==> config.mk <==
export PLATFORM = ihp-sg13g2
export DESIGN_NAME = axis_stream_receiver_flat
export DESIGN_NICKNAME = d
export VERILOG_FILES = /design/src/rtl/axis_stream_receiver_if.sv /design/src/rtl/axis_stream_receiver.sv /design/src/flat_wrapper.sv
export SDC_FILE = /design/constraint.sdc
export NUM_CORES = 1
export LEC_CHECK = 0
export ABC_AREA = 1
export BUFFER_PORTS_ARGS = -buffer_cell sg13g2_buf_2
export CAP_MARGIN = 5
export CORE_ASPECT_RATIO = 0.8
export CORE_UTILIZATION = 33
export CTS_BUF_LIST = sg13g2_buf_4 sg13g2_buf_8
export CTS_CLUSTER_DIAMETER = 120
export DETAILED_ROUTE_END_ITERATION = 8
export PLACE_DENSITY_LB_ADDON = 0.15
export SETUP_SLACK_MARGIN = 0.15
export SYNTH_ARGS = -nofsm -noshare
export SYNTH_HDL_FRONTEND = slang
export SYNTH_SLANG_ARGS = --single-unit
export TNS_END_PERCENT = 30
==> constraint.sdc <==
create_clock -name aclk -period 2.45 [get_ports aclk]
set_clock_uncertainty 0.05 [all_clocks]
set_input_delay 0.3675 -clock aclk [delete_from_list [all_inputs] [get_ports aclk]]
set_output_delay 0.3675 -clock aclk [all_outputs]
set_load 0.1 [all_outputs]
==> src/rtl/axis_stream_receiver_if.sv <==
// axis_stream_receiver_if
// AXI-Stream channel bundle between a stream master and the receiver.
// Signals:
//   tvalid/tready  beat handshake (tready driven by the slave)
//   tdata          8*N bits of beat data
//   tstrb/tkeep    per-byte qualifiers (both 0 marks a null byte)
//   tlast          last beat of a packet
//   tid/tdest/tuser  sideband, carried but not used by the receiver
interface axis_stream_receiver_if #(
    parameter int N = 4
);
    logic           tvalid;
    logic           tready;
    logic [8*N-1:0] tdata;
    logic [N-1:0]   tstrb;
    logic [N-1:0]   tkeep;
    logic           tlast;
    logic           tid;
    logic           tdest;
    logic           tuser;

    modport master (
        output tvalid, tdata, tstrb, tkeep, tlast, tid, tdest, tuser,
        input  tready
    );

    modport slave (
        input  tvalid, tdata, tstrb, tkeep, tlast, tid, tdest, tuser,
        output tready
    );
endinterface

==> src/rtl/axis_stream_receiver.sv <==
// axis_stream_receiver
// AXI-Stream slave that buffers accepted beats in a first-word-fall-through
// FIFO for a local consumer. Null beats without tlast are dropped; per-packet
// byte counts and a packet counter are kept for status readback.
// Ports:
//   aclk, aresetn     clock (rising edge), asynchronous active-low reset
//   s_axis            AXI-Stream slave side (tvalid/tready/tdata/tstrb/tkeep/tlast)
//   rd_valid/rd_ready FIFO head valid / consumer pop
//   rd_data/strb/keep/last  FIFO head contents
//   fifo_count        beats stored
//   pkt_count         packets received, modulo 2^16
//   last_pkt_bytes    data-byte count of the last completed packet
//   pkt_done          one-cycle pulse after a packet completes
module axis_stream_receiver #(
    parameter int N     = 4,
    parameter int DEPTH = 8
) (
    input  logic                     aclk,
    input  logic                     aresetn,
    axis_stream_receiver_if.slave    s_axis,
    output logic                     rd_valid,
    input  logic                     rd_ready,
    output logic [8*N-1:0]           rd_data,
    output logic [N-1:0]             rd_strb,
    output logic [N-1:0]             rd_keep,
    output logic                     rd_last,
    output logic [$clog2(DEPTH):0]   fifo_count,
    output logic [15:0]              pkt_count,
    output logic [15:0]              last_pkt_bytes,
    output logic                     pkt_done
);
    localparam int AW = $clog2(DEPTH);
    localparam int EW = 8*N + 2*N + 1;

    logic [EW-1:0] mem [DEPTH];

    logic [AW-1:0] wr_ptr_q, wr_ptr_d;
    logic [AW-1:0] rd_ptr_q, rd_ptr_d;
    logic [AW:0]   count_q, count_d;
    logic [15:0]   acc_q, acc_d;
    logic [15:0]   pkt_count_q, pkt_count_d;
    logic [15:0]   last_bytes_q, last_bytes_d;
    logic          pkt_done_q, pkt_done_d;
    logic          running_q, running_d;

    logic          tready_int;
    logic          accept;
    logic          is_null;
    logic          wr_en;
    logic          pop;
    logic [15:0]   beat_bytes;

    function automatic logic [15:0] byte_count(input logic [N-1:0] bits);
        logic [15:0] total;
        total = '0;
        for (int i = 0; i < N; i++) begin
            total = total + 16'(bits[i]);
        end
        return total;
    endfunction

    // running_q holds tready low through the reset-release edge so a beat
    // presented on that edge is never accepted.
    assign tready_int    = aresetn && running_q && (count_q != (AW+1)'(DEPTH));
    assign s_axis.tready = tready_int;

    assign accept     = s_axis.tvalid && tready_int;
    assign is_null    = (s_axis.tstrb == '0) && (s_axis.tkeep == '0);
    // Null beats are only stored when they carry the packet boundary.
    assign wr_en      = accept && (!is_null || s_axis.tlast);
    assign pop        = rd_valid && rd_ready;
    assign beat_bytes = byte_count(s_axis.tstrb & s_axis.tkeep);

    assign rd_valid = (count_q != '0);
    assign {rd_data, rd_strb, rd_keep, rd_last} = mem[rd_ptr_q];

    assign fifo_count     = count_q;
    assign pkt_count      = pkt_count_q;
    assign last_pkt_bytes = last_bytes_q;
    assign pkt_done       = pkt_done_q;

    always_comb begin
        wr_ptr_d     = wr_ptr_q;
        rd_ptr_d     = rd_ptr_q;
        count_d      = count_q;
        acc_d        = acc_q;
        pkt_count_d  = pkt_count_q;
        last_bytes_d = last_bytes_q;
        pkt_done_d   = 1'b0;
        running_d    = 1'b1;

        if (wr_en) begin
            wr_ptr_d = wr_ptr_q + AW'(1);
        end
        if (pop) begin
            rd_ptr_d = rd_ptr_q + AW'(1);
        end
        case ({wr_en, pop})
            2'b10:   count_d = count_q + (AW+1)'(1);
            2'b01:   count_d = count_q - (AW+1)'(1);
            default: count_d = count_q;
        endcase

        if (accept) begin
            if (s_axis.tlast) begin
                last_bytes_d = acc_q + beat_bytes;
                acc_d        = '0;
                pkt_count_d  = pkt_count_q + 16'd1;
                pkt_done_d   = 1'b1;
            end else begin
                acc_d = acc_q + beat_bytes;
            end
        end
    end

    always_ff @(posedge aclk or negedge aresetn) begin
        if (!aresetn) begin
            wr_ptr_q     <= '0;
            rd_ptr_q     <= '0;
            count_q      <= '0;
            acc_q        <= '0;
            pkt_count_q  <= '0;
            last_bytes_q <= '0;
            pkt_done_q   <= 1'b0;
            running_q    <= 1'b0;
        end else begin
            wr_ptr_q     <= wr_ptr_d;
            rd_ptr_q     <= rd_ptr_d;
            count_q      <= count_d;
            acc_q        <= acc_d;
            pkt_count_q  <= pkt_count_d;
            last_bytes_q <= last_bytes_d;
            pkt_done_q   <= pkt_done_d;
            running_q    <= running_d;
        end
    end

    // Storage needs no reset; stale entries are never visible while count is 0.
    always_ff @(posedge aclk) begin
        if (wr_en) begin
            mem[wr_ptr_q] <= {s_axis.tdata, s_axis.tstrb, s_axis.tkeep, s_axis.tlast};
        end
    end
endmodule
==> src/flat_wrapper.sv <==
// flat-port wrapper written by rule: the top's interface ports become plain ports
module axis_stream_receiver_flat 
#(
    parameter int N     = 4,
    parameter int DEPTH = 8
)
  (aclk, aresetn, rd_valid, rd_ready, rd_data, rd_strb, rd_keep, rd_last, fifo_count, pkt_count, last_pkt_bytes, pkt_done, s_axis_tvalid, s_axis_tdata, s_axis_tstrb, s_axis_tkeep, s_axis_tlast, s_axis_tid, s_axis_tdest, s_axis_tuser, s_axis_tready);
  axis_stream_receiver_if #(.N(N)) s_axis_i ();
  input  logic aclk;
  input  logic aresetn;
  output logic rd_valid;
  input  logic rd_ready;
  output logic [8*N-1:0] rd_data;
  output logic [N-1:0] rd_strb;
  output logic [N-1:0] rd_keep;
  output logic rd_last;
  output logic [$clog2(DEPTH):0] fifo_count;
  output logic [15:0] pkt_count;
  output logic [15:0] last_pkt_bytes;
  output logic pkt_done;
  input wire logic [$bits(s_axis_i.tvalid)-1:0] s_axis_tvalid;
  input wire logic [$bits(s_axis_i.tdata)-1:0] s_axis_tdata;
  input wire logic [$bits(s_axis_i.tstrb)-1:0] s_axis_tstrb;
  input wire logic [$bits(s_axis_i.tkeep)-1:0] s_axis_tkeep;
  input wire logic [$bits(s_axis_i.tlast)-1:0] s_axis_tlast;
  input wire logic [$bits(s_axis_i.tid)-1:0] s_axis_tid;
  input wire logic [$bits(s_axis_i.tdest)-1:0] s_axis_tdest;
  input wire logic [$bits(s_axis_i.tuser)-1:0] s_axis_tuser;
  output wire logic [$bits(s_axis_i.tready)-1:0] s_axis_tready;
  assign s_axis_i.tvalid = s_axis_tvalid;
  assign s_axis_i.tdata = s_axis_tdata;
  assign s_axis_i.tstrb = s_axis_tstrb;
  assign s_axis_i.tkeep = s_axis_tkeep;
  assign s_axis_i.tlast = s_axis_tlast;
  assign s_axis_i.tid = s_axis_tid;
  assign s_axis_i.tdest = s_axis_tdest;
  assign s_axis_i.tuser = s_axis_tuser;
  assign s_axis_tready = s_axis_i.tready;
  axis_stream_receiver #(.N(N), .DEPTH(DEPTH)) u_core (.aclk(aclk), .aresetn(aresetn), .s_axis(s_axis_i), .rd_valid(rd_valid), .rd_ready(rd_ready), .rd_data(rd_data), .rd_strb(rd_strb), .rd_keep(rd_keep), .rd_last(rd_last), .fifo_count(fifo_count), .pkt_count(pkt_count), .last_pkt_bytes(last_pkt_bytes), .pkt_done(pkt_done));
endmodule
* Yosys cells after proc, flatten, opt, wreduce, memory -nomap -nowiden
Memories as Yosys holds them, arrays and structs flattened.
Cells that the tools add are included.
** Operators by class
- $add $sub $neg :: 9
- Equal/unequal tests :: 3
- Mux-type cells :: 6
- Bitwise operators :: 1
- Reduce and logical (&&, ||, !) cells :: 13
** Operators with widths (number)
- $add 16x1->16 :: 2
- $add 16x1->16 const B :: 1
- $add 16x16->16 :: 1
- $mux 16 :: 1
- $logic_not 4->1 :: 2
- $pmux 4 s2 :: 1
- $add 3x1->3 const B :: 2
- $logic_and 1x1->1 :: 6
- $add 4x1->4 const B :: 1
- $and 4x4->4 :: 1
- $mux 1 :: 4
- $ne 4x4->1 const B :: 1
- $reduce_bool 4->1 :: 1
- $sub 4x1->4 const B :: 1
- $add 1x1->2 :: 1
- $eq 2x1->1 const B :: 1
- $eq 2x2->1 const B :: 1
- $reduce_and 2->1 :: 1
- $reduce_bool 2->1 :: 1
- $logic_not 1->1 :: 1
- $logic_or 1x1->1 :: 1
** Storage, ports and cells
- Bits in registers :: 60
- RAM bits :: 328
- Bits of input ports :: 48
- Output and inout bits :: 80
- Logic and storage cells :: 41
- Memories kept :: 1
** Memory list
- u_core.mem :: words 8, width 41, rd ports 1, clocked after memory_dff 0, wr ports 1, RTL line axis_stream_receiver.sv:35 : logic [EW-1:0] mem [DEPTH];

* Longest topological paths before layout
Gate-level depths: netlist (run 1).
- Depth in word-level cells :: 7
- Depth in mapped cells :: 22
- Depth with buffers taken out :: 21

* Worst setup path after synthesis (run 1)
OpenSTA, ideal clock, no wires.
- Path type :: register to register
- Start :: register u_core.count_q[0] (netlist: u_core.fifo_count[0])
- End :: register u_core.pkt_count_q[15] (netlist: u_core.pkt_count[15])
- Library setup time :: 0.137 ns
- Arrival time :: 2.644 ns
- Data required time :: 2.263 ns
- Setup slack :: -0.381 ns
- Stages on the path, launching flop included :: 21
- Buffers on the path :: 0
- Clock period less this slack :: 2.831 ns
- Cell sequence :: dfrbpq_1 -> nor3_1 -> a21oi_2 -> nand2_2 -> nor2_2 -> inv_1 -> nor2_2 -> nand2_1 -> nor2b_2 -> nand2_1 -> nor2b_2 -> nand2_1 -> nor2b_2 -> nand2_1 -> nor2b_2 -> nand2_1 -> nor2b_2 -> nand2_1 -> nor2b_2 -> nand3_1 -> xnor2_1
** Between the ends
- Word-level cells in the longest chain between the ends :: 4
** RTL lines
- from (decl) :: RTL line axis_stream_receiver.sv:39 : logic [AW:0] count_q, count_d;
- from (signal assigned) :: RTL line axis_stream_receiver.sv:129 : count_q <= count_d;
- $ne 4x4->1 :: RTL line axis_stream_receiver.sv:64 : assign tready_int = aresetn && running_q && (count_q != (AW+1)'(DEPTH));
- $logic_and 1x1->1 :: RTL line axis_stream_receiver.sv:64
- net s_axis_tready :: RTL line flat_wrapper.sv:29 : output wire logic [$bits(s_axis_i.tready)-1:0] s_axis_tready;
- $logic_and 1x1->1 :: RTL line axis_stream_receiver.sv:67 : assign accept = s_axis.tvalid && tready_int;
- $reduce_and 2->1 (no source line)
- to (signal assigned) :: RTL line axis_stream_receiver.sv:131 : pkt_count_q <= pkt_count_d;
- to (decl) :: RTL line axis_stream_receiver.sv:41 : logic [15:0] pkt_count_q, pkt_count_d;
The timed path passes the listed nets, and every way through them passes these cells.
A chain may end at the register's enable or synchronous reset.

* Worst setup path in the final report (run 1)
- Start :: register u_core.rd_ptr_q[2]
- End :: output port rd_data[1]
** Between the ends
- Word-level cells in the longest chain between the ends :: 1
** RTL lines
- from (decl) :: RTL line axis_stream_receiver.sv:38 : logic [AW-1:0] rd_ptr_q, rd_ptr_d;
- from (signal assigned) :: RTL line axis_stream_receiver.sv:128 : rd_ptr_q <= rd_ptr_d;
- $mem_v2 8x41
- to (decl) :: RTL line flat_wrapper.sv:13 : output logic [8*N-1:0] rd_data;
Every way passes these cells.

==> run summary, run 1 <==
Run status = finished clean
Average via count per standard cell = 5.61
Category of the worst setup path capture point = output pin
Total Neg Setup Slack = 0 ns
Worst-case clock buffer depth = 3
Leading register cell type out of synthesis = sg13g2_dfrbpq_1
TritonRoute pass-1 iters = 4
Number of antenna violations at the first check in global routing = 0
Leakage = 3630 nW
Placer congestion estimate = 0.458
Buffer count from post-CTS setup fixing = 0
TritonCTS clock tree = built
Area growth from synthesis to layout = 24.9%
Height of the die = 312 um
Number of failing setup endpoints in the final timing report = 0
Largest net degree at the start of global routing = 9
Die ar. = 0.119 sq mm
N_taps = 0
Worst setup margin = 0.330 ns
Max transition margin = 77.4%
Number of core rows = 72
Top-level port count = 128
Core box area = 0.0941 sq mm
Inserted Clock Buffers = 58
DPL Wire Length = 48200 um
Max H-tree Level = 3
Starting Density = 33.6%
Total placed cells including tap cells = 2367
Kind of launch point of the worst setup path = register
Hold buffer count at CTS = 0
Number of port buffers = 124
Maximum fanout encountered on the critical timing path = 8
Yosys Warn Count = 1
Remaining antenna violation count after routing = 0
Netlist cell types = 29
First-pass GRT wire length = 98700 um
Share of post-route cells with drive strength above 1 = 13.3%
Max VDD drop = 0.0187 V
Mapped Cells = 1804
Post-synth top area share = 60.1%
Final routed wirelength across all metal layers = 63900 um
Cell with the most instances after synthesis = sg13g2_nand2_1
Number of hold-slack violations in the final timing report = 0
Power Dens Cells = 682 mW/mm^2
Fmax = 0.472 GHz
Fill cell total of the finished layout = 5764
Req. time, crit path = 2.03 ns
Post-Syn Area = 0.0316 sq mm
Classification of the worst setup path = reg -> out
Pre-CTS setup slack = 0.0908 ns
Die outline width = 381 um
Unrepaired setup endpoints after global routing = yes
Sink count of the clock tree = 388
Final Non-Filler Cells = 2433
Post-detailed-route wirelength per cell = 26.2 um
Final worst path period share = 86.5%
Syn avg cell area = 17.5 sq um
Post-synthesis sequential element count = 388
Share of synthesized area occupied by flip-flops and latches = 60.1%
Max-fanout violation count = 0
CP Data Arrival Time = 1.70 ns
Violation count after the first detailed-routing iteration = 439
Via count of the first global-routing pass = 14300
Worst-case register-to-register setup slack = 0.43 ns
Number of pins exceeding their max-slew limit in the final report = 0
Class of the tightest hold or removal check = in -> reg
Final min period = 2.12 ns
Worst-Skew Late Latency = 0.32 ns
CTS root buf = sg13g2_buf_8
Overall via count from detail_route = 13700
Largest cells by area after synthesis = sg13g2_dfrbpq_1 (60%), sg13g2_o21ai_1 (11%), sg13g2_nand2_1 (8.9%)
Number of max-cap violations = 0
Slew at the pin closest to its max-slew limit = 0.565 ns
Number of antenna repair diodes = 0
Number of nets in the layout = 2475
Most common library cells after synthesis = sg13g2_nand2_1 (390), sg13g2_dfrbpq_1 (388), sg13g2_o21ai_1 (383)
Global-route congestion overflow total = 0
Clk pin slew, worst setup/hold paths = 0.03 ns
Cell taking the most area after synthesis = sg13g2_dfrbpq_1
Overall routing resource usage = 6.93%
DRC errors left = 0
## layer usage
layer   wire length, um  vias up  global-route usage [%]
Metal1                -     7378                       -
Metal2            34200     6184                    16.0
Metal3            29200       89                    12.0
Metal4              452        0                 0.00349
Metal5                0        -                       0
## cell type report
class	count	area, sq um	area share, %
inverter	110	613	1.55
sequential	388	19000	48.1
tie	329	2390	6.04
clock buffer	65	1530	3.88
timing repair buffer	363	4840	12.2
clock inverter	1	10.9	0.0276
multi-input combinational	1177	11100	28.1
## cells by family after synthesis
family                    share of synthesized area [%]
buffers and inverters                              4.86
muxes                                              2.18
DFF                                                60.1
AOI/OAI and AO/OA                                  17.4
and+or+nand+nor                                    13.6
xor gates and xnor gates                           1.84
other                                            0.0229
## final timing paths
kind,startpoint,end,cells after the start
worst max register to register,u_core.fifo_count[1],u_core.pkt_count[15],20
worst min register to register,u_core.pkt_count[15],u_core.pkt_count[15],1
min in group asynchronous,aresetn,u_core.pkt_count[5],2
worst min-delay path,rd_ready,u_core.rd_ptr_q[1],3
worst max-delay path,u_core.rd_ptr_q[2],rd_data[1],6
max in group asynchronous,aresetn,u_core.wr_ptr_q[2],6
## where the power goes
part / total (W) / internal (W) / switching, W
Sequential: 0.0130 / 0.0121 / 0.000869
Combinational: 0.0104 / 0.00437 / 0.00600
Clock: 0.00358 / 0.00195 / 0.00163
Total: 0.0269 / 0.0184 / 0.00850
## placed cells by master (no fill, tap or decap), types with 11 or more instances in the layout
cell type,count
sg13g2_nand2_1,383
sg13g2_o21ai_1,383
sg13g2_dfrbpq_1,382
sg13g2_tiehi,329
sg13g2_buf_1,154
sg13g2_buf_2,138
sg13g2_inv_1,106
sg13g2_buf_8,84
sg13g2_a221oi_1,65
sg13g2_nand2b_1,50
sg13g2_a21oi_1,48
sg13g2_a22oi_1,44
sg13g2_buf_16,41
sg13g2_mux2_1,38
sg13g2_nand3_1,35
sg13g2_xnor2_1,29
sg13g2_nand2_2,23
sg13g2_nor2_1,19
sg13g2_a21o_1,11
sg13g2_nor2b_1,11
sg13g2_xor2_1,11
sg13g2_buf_4,11
## worst max-delay path, stage by stage, from the launching register on
cell and delay, ns:
sg13g2_dfrbpq_1 0.33, sg13g2_buf_1 0.20, sg13g2_buf_2 0.18, sg13g2_buf_2 0.17, sg13g2_a221oi_1 0.07, sg13g2_a22oi_1 0.26
sg13g2_buf_16 0.16
## state kept, by name, indices dropped and copies added, names as in the netlist
signal,cells
u_core.acc_q,16
u_core.rd_ptr_q,3
u_core.pkt_done,1
u_core.wr_ptr_q,3
u_core.mem,328
u_core.running_q,1
u_core.last_pkt_bytes,16
u_core.pkt_count,16
u_core.fifo_count,4
## what timing repair did
action | CTS | global route
gates resized for setup | 5 | 20
setup endpoints to repair | 27 | 28
pin swaps | 0 | 7
cloned | 0 | 0
## metrics by stage
step	hold WS, ns	util (%)	total power [W]	area, sq um
final	0.226	42.0	0.0269	39500
after floorplan	0.216	-	0.0187	34000
after global placement	0.222	40.3	0.0234	37900
after detailed placement	0.228	40.3	0.0235	37900
after global routing	0.191	42.0	0.0282	39500
after CTS	0.186	42.0	0.0272	39500
Power figures use the tool's default switching activity.
==> inputs of run 2 (changes only) <==
--- a/config.mk
+++ b/config.mk
@@ -8,6 +8,8 @@
 export ABC_AREA = 1
 export BUFFER_PORTS_ARGS = -buffer_cell sg13g2_buf_2
 export CAP_MARGIN = 5
+export CELL_PAD_IN_SITES_DETAIL_PLACEMENT = 0
+export CELL_PAD_IN_SITES_GLOBAL_PLACEMENT = 1
 export CORE_ASPECT_RATIO = 0.8
 export CORE_UTILIZATION = 33
 export CTS_BUF_LIST = sg13g2_buf_4 sg13g2_buf_8
==> constraint.sdc (replaced) <==
create_clock -name aclk -period 1.83 [get_ports aclk]
set_clock_uncertainty 0.05 [all_clocks]
set_input_delay 0.2745 -clock aclk [delete_from_list [all_inputs] [get_ports aclk]]
set_output_delay 0.2745 -clock aclk [all_outputs]
set_load 0.1 [all_outputs]
==> run summary, run 2 (synthesis gave the netlist of run 1 again) <==
Run status = complete, but fails checks
Failing checks = setup timing
Worst setup margin = -0.117 ns
Final worst path period share = 106%
Largest net degree at the start of global routing = 9
Number of failing setup endpoints in the final timing report = 16
Max H-tree Level = 3
Die outline width = 381 um
Number of pins exceeding their max-slew limit in the final report = 0
Total placed cells including tap cells = 2434
Metal4 demand-to-capacity share in global routing = 0%
Fill cell total of the finished layout = 5443
DRC errors left = 0
First-pass GRT wire length = 105000 um
Number of antenna violations at the first check in global routing = 0
CP Data Arrival Time = 2.09 ns
Register name with the most flops = u_core.mem
Hold endpoint = u_core.rd_ptr_q[0]
Starting Density = 33.6%
Global-route congestion overflow total = 0
Die ar. = 0.119 sq mm
Wire length on Metal4 = 610 um
Fmax = 0.514 GHz
Worst Reg2Reg Path Length in Cells = 19
Sink count of the clock tree = 388
Power Dens Cells = 882 mW/mm^2
Clk pin slew, worst setup/hold paths = 0.04 ns
Number of flip-flops under the largest register name = 328
Area growth from synthesis to layout = 38.8%
Sum of routed wire segments on Metal2 = 37000 um
Grt Metal2 use = 17.2%
Number of antenna repair diodes = 0
Max-fanout violation count = 0
Worst-Skew Late Latency = 0.33 ns
Post-detailed-route wirelength per cell = 26.6 um
Violation count after the first detailed-routing iteration = 487
Area of the multi-input gates = 0.0113 sq mm
Worst Hold Launch = rd_ready
Hold Path Stages = 3
Global routing usage on Metal3 = 12.7%
Leakage = 3470 nW
N_taps = 0
Most utilized layer in the global route result = Metal2
Class of the tightest hold or removal check = in -> reg
Height of the die = 312 um
Category of the worst setup path capture point = register
TritonCTS clock tree = built
Worst-case clock buffer depth = 3
Core box area = 0.0941 sq mm
Remaining antenna violation count after routing = 0
Critical R2R Launch = u_core.acc_q[1]
Worst Hold Margin = 0.124 ns
Slew at the pin closest to its max-slew limit = 0.335 ns
Worst-case register-to-register setup slack = -0.05 ns
Final Non-Filler Cells = 2568
Storage element area = 0.0190 sq mm
CTS root buf = sg13g2_buf_8
Commonest cells after routing, fill and taps aside = sg13g2_o21ai_1 (383), sg13g2_nand2_1 (380), sg13g2_dfrbpq_1 (380)
Via count of the first global-routing pass = 14900
Number of nets in the layout = 2610
TritonRoute pass-1 iters = 6
Overall routing resource usage = 7.40%
Number of max-cap violations = 0
Final min period = 1.95 ns
Overall power = 0.0387 W
Reg2reg end = u_core.last_pkt_bytes[2]
Leading cell type in the layout, fill and taps excluded = sg13g2_o21ai_1
Overall via count from detail_route = 14200
Average via count per standard cell = 5.54
Max VDD drop = 0.0188 V
DPL Wire Length = 50200 um
Number of hold-slack violations in the final timing report = 0
Number of core rows = 72
Inserted Clock Buffers = 58
Top-level port count = 128
Final routed wirelength across all metal layers = 68300 um
Kind of launch point of the worst setup path = input pin
Total Neg Setup Slack = -0.788 ns
Classification of the worst setup path = in -> reg
Number of port buffers = 124
Unrepaired setup endpoints after global routing = yes
Req. time, crit path = 1.98 ns
Placer congestion estimate = 0.460
Metal3 wirelength from detailed routing = 30700 um
Share of post-route cells with drive strength above 1 = 19.1%
Max transition margin = 86.6%
Maximum fanout encountered on the critical timing path = 3
Utilization after layout = 46.7%
-- run 2: report_power, final --
part	switching, W	total (W)	internal [W]
clock network	0.00223	0.00485	0.00262
logic	0.00859	0.0165	0.00792
registers	0.00116	0.0174	0.0162
total	0.0120	0.0387	0.0268
-- run 2: how the worst max path moves through the flow --
stage | from | endpoint | slack, ns | cells after the start
4_1_cts | u_core.rd_ptr_q[0] | rd_data[1] | -0.06 | 7
3_5_place_dp | s_axis_tkeep[0] | u_core.last_pkt_bytes[15] | -0.41 | 18
3_3_place_gp | s_axis_tkeep[0] | u_core.last_pkt_bytes[15] | -0.35 | 18
2_1_floorplan | u_core.fifo_count[1] | u_core.pkt_count[15] | -0.65 | 20
6_report | s_axis_tkeep[0] | u_core.last_pkt_bytes[2] | -0.12 | 26
5_1_grt | s_axis_tkeep[0] | u_core.acc_q[15] | -0.23 | 21
-- run 2: through the flow --
stage | area, sq um | setup WS [ns]
6_report | 43900 | -0.117
5_1_grt | 43900 | -0.226
4_1_cts | 43100 | -0.0641
3_5_place_dp | 39800 | -0.408
3_3_place_gp | 39800 | -0.346
2_1_floorplan | 34000 | -0.647
-- run 2: worst max-delay path, stage by stage --
cell and delay (ns):
sg13g2_buf_16 0.05, sg13g2_nand2_2 0.07, sg13g2_xnor2_1 0.10, sg13g2_buf_2 0.10, sg13g2_nand2b_2 0.04, sg13g2_nand2_1 0.05, sg13g2_nand2_1 0.05, sg13g2_nand2_2 0.05
sg13g2_nor2_2 0.07, sg13g2_nand2_2 0.07, sg13g2_nand2_2 0.05, sg13g2_buf_1 0.07, sg13g2_buf_1 0.06, sg13g2_buf_1 0.06, sg13g2_buf_1 0.06, sg13g2_buf_1 0.06
sg13g2_buf_1 0.06, sg13g2_buf_1 0.07, sg13g2_buf_1 0.08, sg13g2_buf_1 0.07, sg13g2_buf_1 0.06, sg13g2_buf_1 0.06, sg13g2_buf_1 0.06, sg13g2_buf_1 0.07
sg13g2_xor2_1 0.14, sg13g2_mux2_1 0.13
-- run 2: cell type report --
cell class,instances,area share (%)
Clock buffer,65,3.49
Clock inverter,1,0.0248
Inverter,110,1.44
Multi-Input combinational cell,1177,25.7
Sequential cell,388,43.3
Tie cell,329,5.44
Timing Repair Buffer,498,20.6
-- run 2: routing by layer --
metal / part of all wire, % / vias up
Metal1: - / 7669
Metal2: 54 / 6447
Metal3: 45 / 116
Metal4: 0.89 / 2
Metal5: 0.0044 / -
-- run 2: what timing repair did --
action	in CTS	in global routing
gates cloned	0	0
resized for setup	167	80
setup endpoints to repair	184	229
setup buffers	52	16
hold buffers	0	0
pin swaps	66	63
==> inputs of run 3 (changes only) <==
--- a/config.mk
+++ b/config.mk
@@ -11,11 +11,12 @@
 export CELL_PAD_IN_SITES_DETAIL_PLACEMENT = 0
 export CELL_PAD_IN_SITES_GLOBAL_PLACEMENT = 1
 export CORE_ASPECT_RATIO = 0.8
-export CORE_UTILIZATION = 33
+export CORE_UTILIZATION = 45
 export CTS_BUF_LIST = sg13g2_buf_4 sg13g2_buf_8
 export CTS_CLUSTER_DIAMETER = 120
 export DETAILED_ROUTE_END_ITERATION = 8
 export PLACE_DENSITY_LB_ADDON = 0.15
+export REMOVE_ABC_BUFFERS = 1
 export SETUP_SLACK_MARGIN = 0.15
 export SYNTH_ARGS = -nofsm -noshare
 export SYNTH_HDL_FRONTEND = slang
==> run summary, run 3 (synthesis gave the netlist of run 1 again) <==
Leakage = 1980 nW
Largest net degree at the start of global routing = 9
Final min period = 1.89 ns
Unrepaired setup endpoints after global routing = yes
Post-detailed-route wirelength per cell = 25.1 um
Number of pins exceeding their max-slew limit in the final report = 0
Power Dens Cells = 884 mW/mm^2
TritonRoute pass-1 iters = 5
Class of the tightest hold or removal check = in -> reg
Slew at the pin closest to its max-slew limit = 0.291 ns
Wire length on Metal4 = 1040 um
Pre-CTS setup slack = -0.352 ns
Failing checks = setup timing
Overall via count from detail_route = 14300
Number of antenna violations at the first check in global routing = 0
Overall routing resource usage = 9.02%
Max transition margin = 88.4%
Metal3 wirelength from detailed routing = 29500 um
Die ar. = 0.0902 sq mm
Delay of the slowest critical-path stage = 0.17 ns
Max VDD drop = 0.0184 V
Share of post-route cells with drive strength above 1 = 18.5%
Utilization after layout = 62.2%
Req. time, crit path = 1.97 ns
Die outline width = 331 um
Worst-Skew Late Latency = 0.31 ns
Classification of the worst setup path = in -> reg
Combined buffer and inverter count along the critical path = 2
Kind of launch point of the worst setup path = input pin
N_taps = 0
Average via count per standard cell = 5.63
Number of antenna repair diodes = 0
Library cell contributing the largest single delay on the critical path = sg13g2_xnor2_1
Worst-case clock buffer depth = 3
Total Neg Setup Slack = -0.364 ns
Inserted Clock Buffers = 58
Area growth from synthesis to layout = 36.2%
Global-route congestion overflow total = 0
CTS root buf = sg13g2_buf_8
Height of the die = 272 um
Final routed wirelength across all metal layers = 63800 um
TritonCTS clock tree = built
Instance area at placement = 0.0394 sq mm
DPL Wire Length = 47000 um
Number of failing setup endpoints in the final timing report = 12
Violation count after the first detailed-routing iteration = 582
Category of the worst setup path capture point = register
Final worst path period share = 103%
Placer congestion estimate = 0.477
CP Data Arrival Time = 2.03 ns
Cells traversed along the worst timing path = buf_16, nand2_2, xnor2_1, nand2_2, a21oi_2, xnor2_1, nand2_2, nand2_2, nand2_2, nand2_2, nand4_1, nor3_2, nand4_1, nor3_2, buf_1, nand2_2, xor2_1, o21ai_1
Top-level port count = 128
Number of hold-slack violations in the final timing report = 0
Sink count of the clock tree = 388
Run status = complete, but fails checks
Worst setup margin = -0.0585 ns
Number of core rows = 62
Number of nets in the layout = 2583
Number of port buffers = 124
First-pass GRT wire length = 98100 um
Overall power = 0.0381 W
Number of flip-flops under the largest register name = 328
Largest delay contributor family on the critical path = simple AND/OR/NAND/NOR gates
Maximum fanout encountered on the critical timing path = 4
Dominant cell type by count on the critical path = sg13g2_nand2_2
Max H-tree Level = 3
Remaining antenna violation count after routing = 0
Commonest cells after routing, fill and taps aside = sg13g2_o21ai_1 (383), sg13g2_dfrbpq_1 (383), sg13g2_nand2_1 (378)
Post-route cell area = 0.0431 sq mm
Max-fanout violation count = 0
Fmax = 0.530 GHz
Via count of the first global-routing pass = 14700
Clk pin slew, worst setup/hold paths = 0.03 ns
Core box area = 0.0693 sq mm
DRC errors left = 0
Starting Density = 45.6%
Register name with the most flops = u_core.mem
Number of max-cap violations = 0
Sum of routed wire segments on Metal2 = 33200 um
[run 3: path summary, 6_finish.rpt]
path	slack (ns)	endpoint	depth (start not counted)	start
worst max register to register	0.02	u_core.acc_q[14]	14	u_core.acc_q[1]
worst min-delay path	0.16	u_core.rd_ptr_q[1]	3	rd_ready
min in group asynchronous	0.30	u_core.fifo_count[3]	2	aresetn
max in group asynchronous	0.66	u_core.acc_q[7]	5	aresetn
worst max-delay path	-0.06	u_core.acc_q[14]	18	s_axis_tkeep[0]
worst min register to register	0.23	u_core.pkt_count[15]	1	u_core.pkt_count[15]
[run 3: power breakdown]
| group | internal, W | switching (W) | total [W] |
|---|---|---|---|
| Clock | 0.00262 | 0.00214 | 0.00476 |
| Combinational | 0.00750 | 0.00846 | 0.0160 |
| Sequential | 0.0162 | 0.00117 | 0.0174 |
[run 3: final cells by class]
| cell class | instances | area (sq um) |
|---|---|---|
| Clock buffer | 65 | 1530 |
| Clock inverter | 1 | 10.9 |
| Fill cell | 3477 | 26200 |
| Inverter | 110 | 646 |
| Multi-Input combinational cell | 1177 | 11300 |
| Sequential cell | 388 | 19000 |
| Tie cell | 329 | 2390 |
| Timing Repair Buffer | 471 | 8210 |
[run 3: worst min-delay path, delay by kind of cell]
kind                   cells  cell delay [ns]
AND/OR/NAND/NOR            1             0.07
XOR/XNOR                   1             0.07
buffers and inverters      1             0.06
[run 3: what timing repair did]
action                     in CTS  in global routing
gates resized for setup       147                 71
setup buffers                  36                 23
pin swaps                      53                 61
setup endpoints to repair     344                311
hold endpoints to repair        0                  0
hold buffers                    0                  0
[run 3: metal layers]
metal / global-route usage, % / vias up / share of wire [%]
Metal1: - / 7607 / -
Metal5: 0 / - / 0
Metal2: 21.0 / 6498 / 52
Metal3: 15.5 / 199 / 46
Metal4: 0 / 0 / 1.6
[run 3: metrics by stage]
stage	instances	hold WS [ns]
CTS	2518	0.131
global route	2541	0.127
global placement	2416	0.224
detailed placement	2416	0.223
finish	2541	0.156
floorplan	2004	0.216
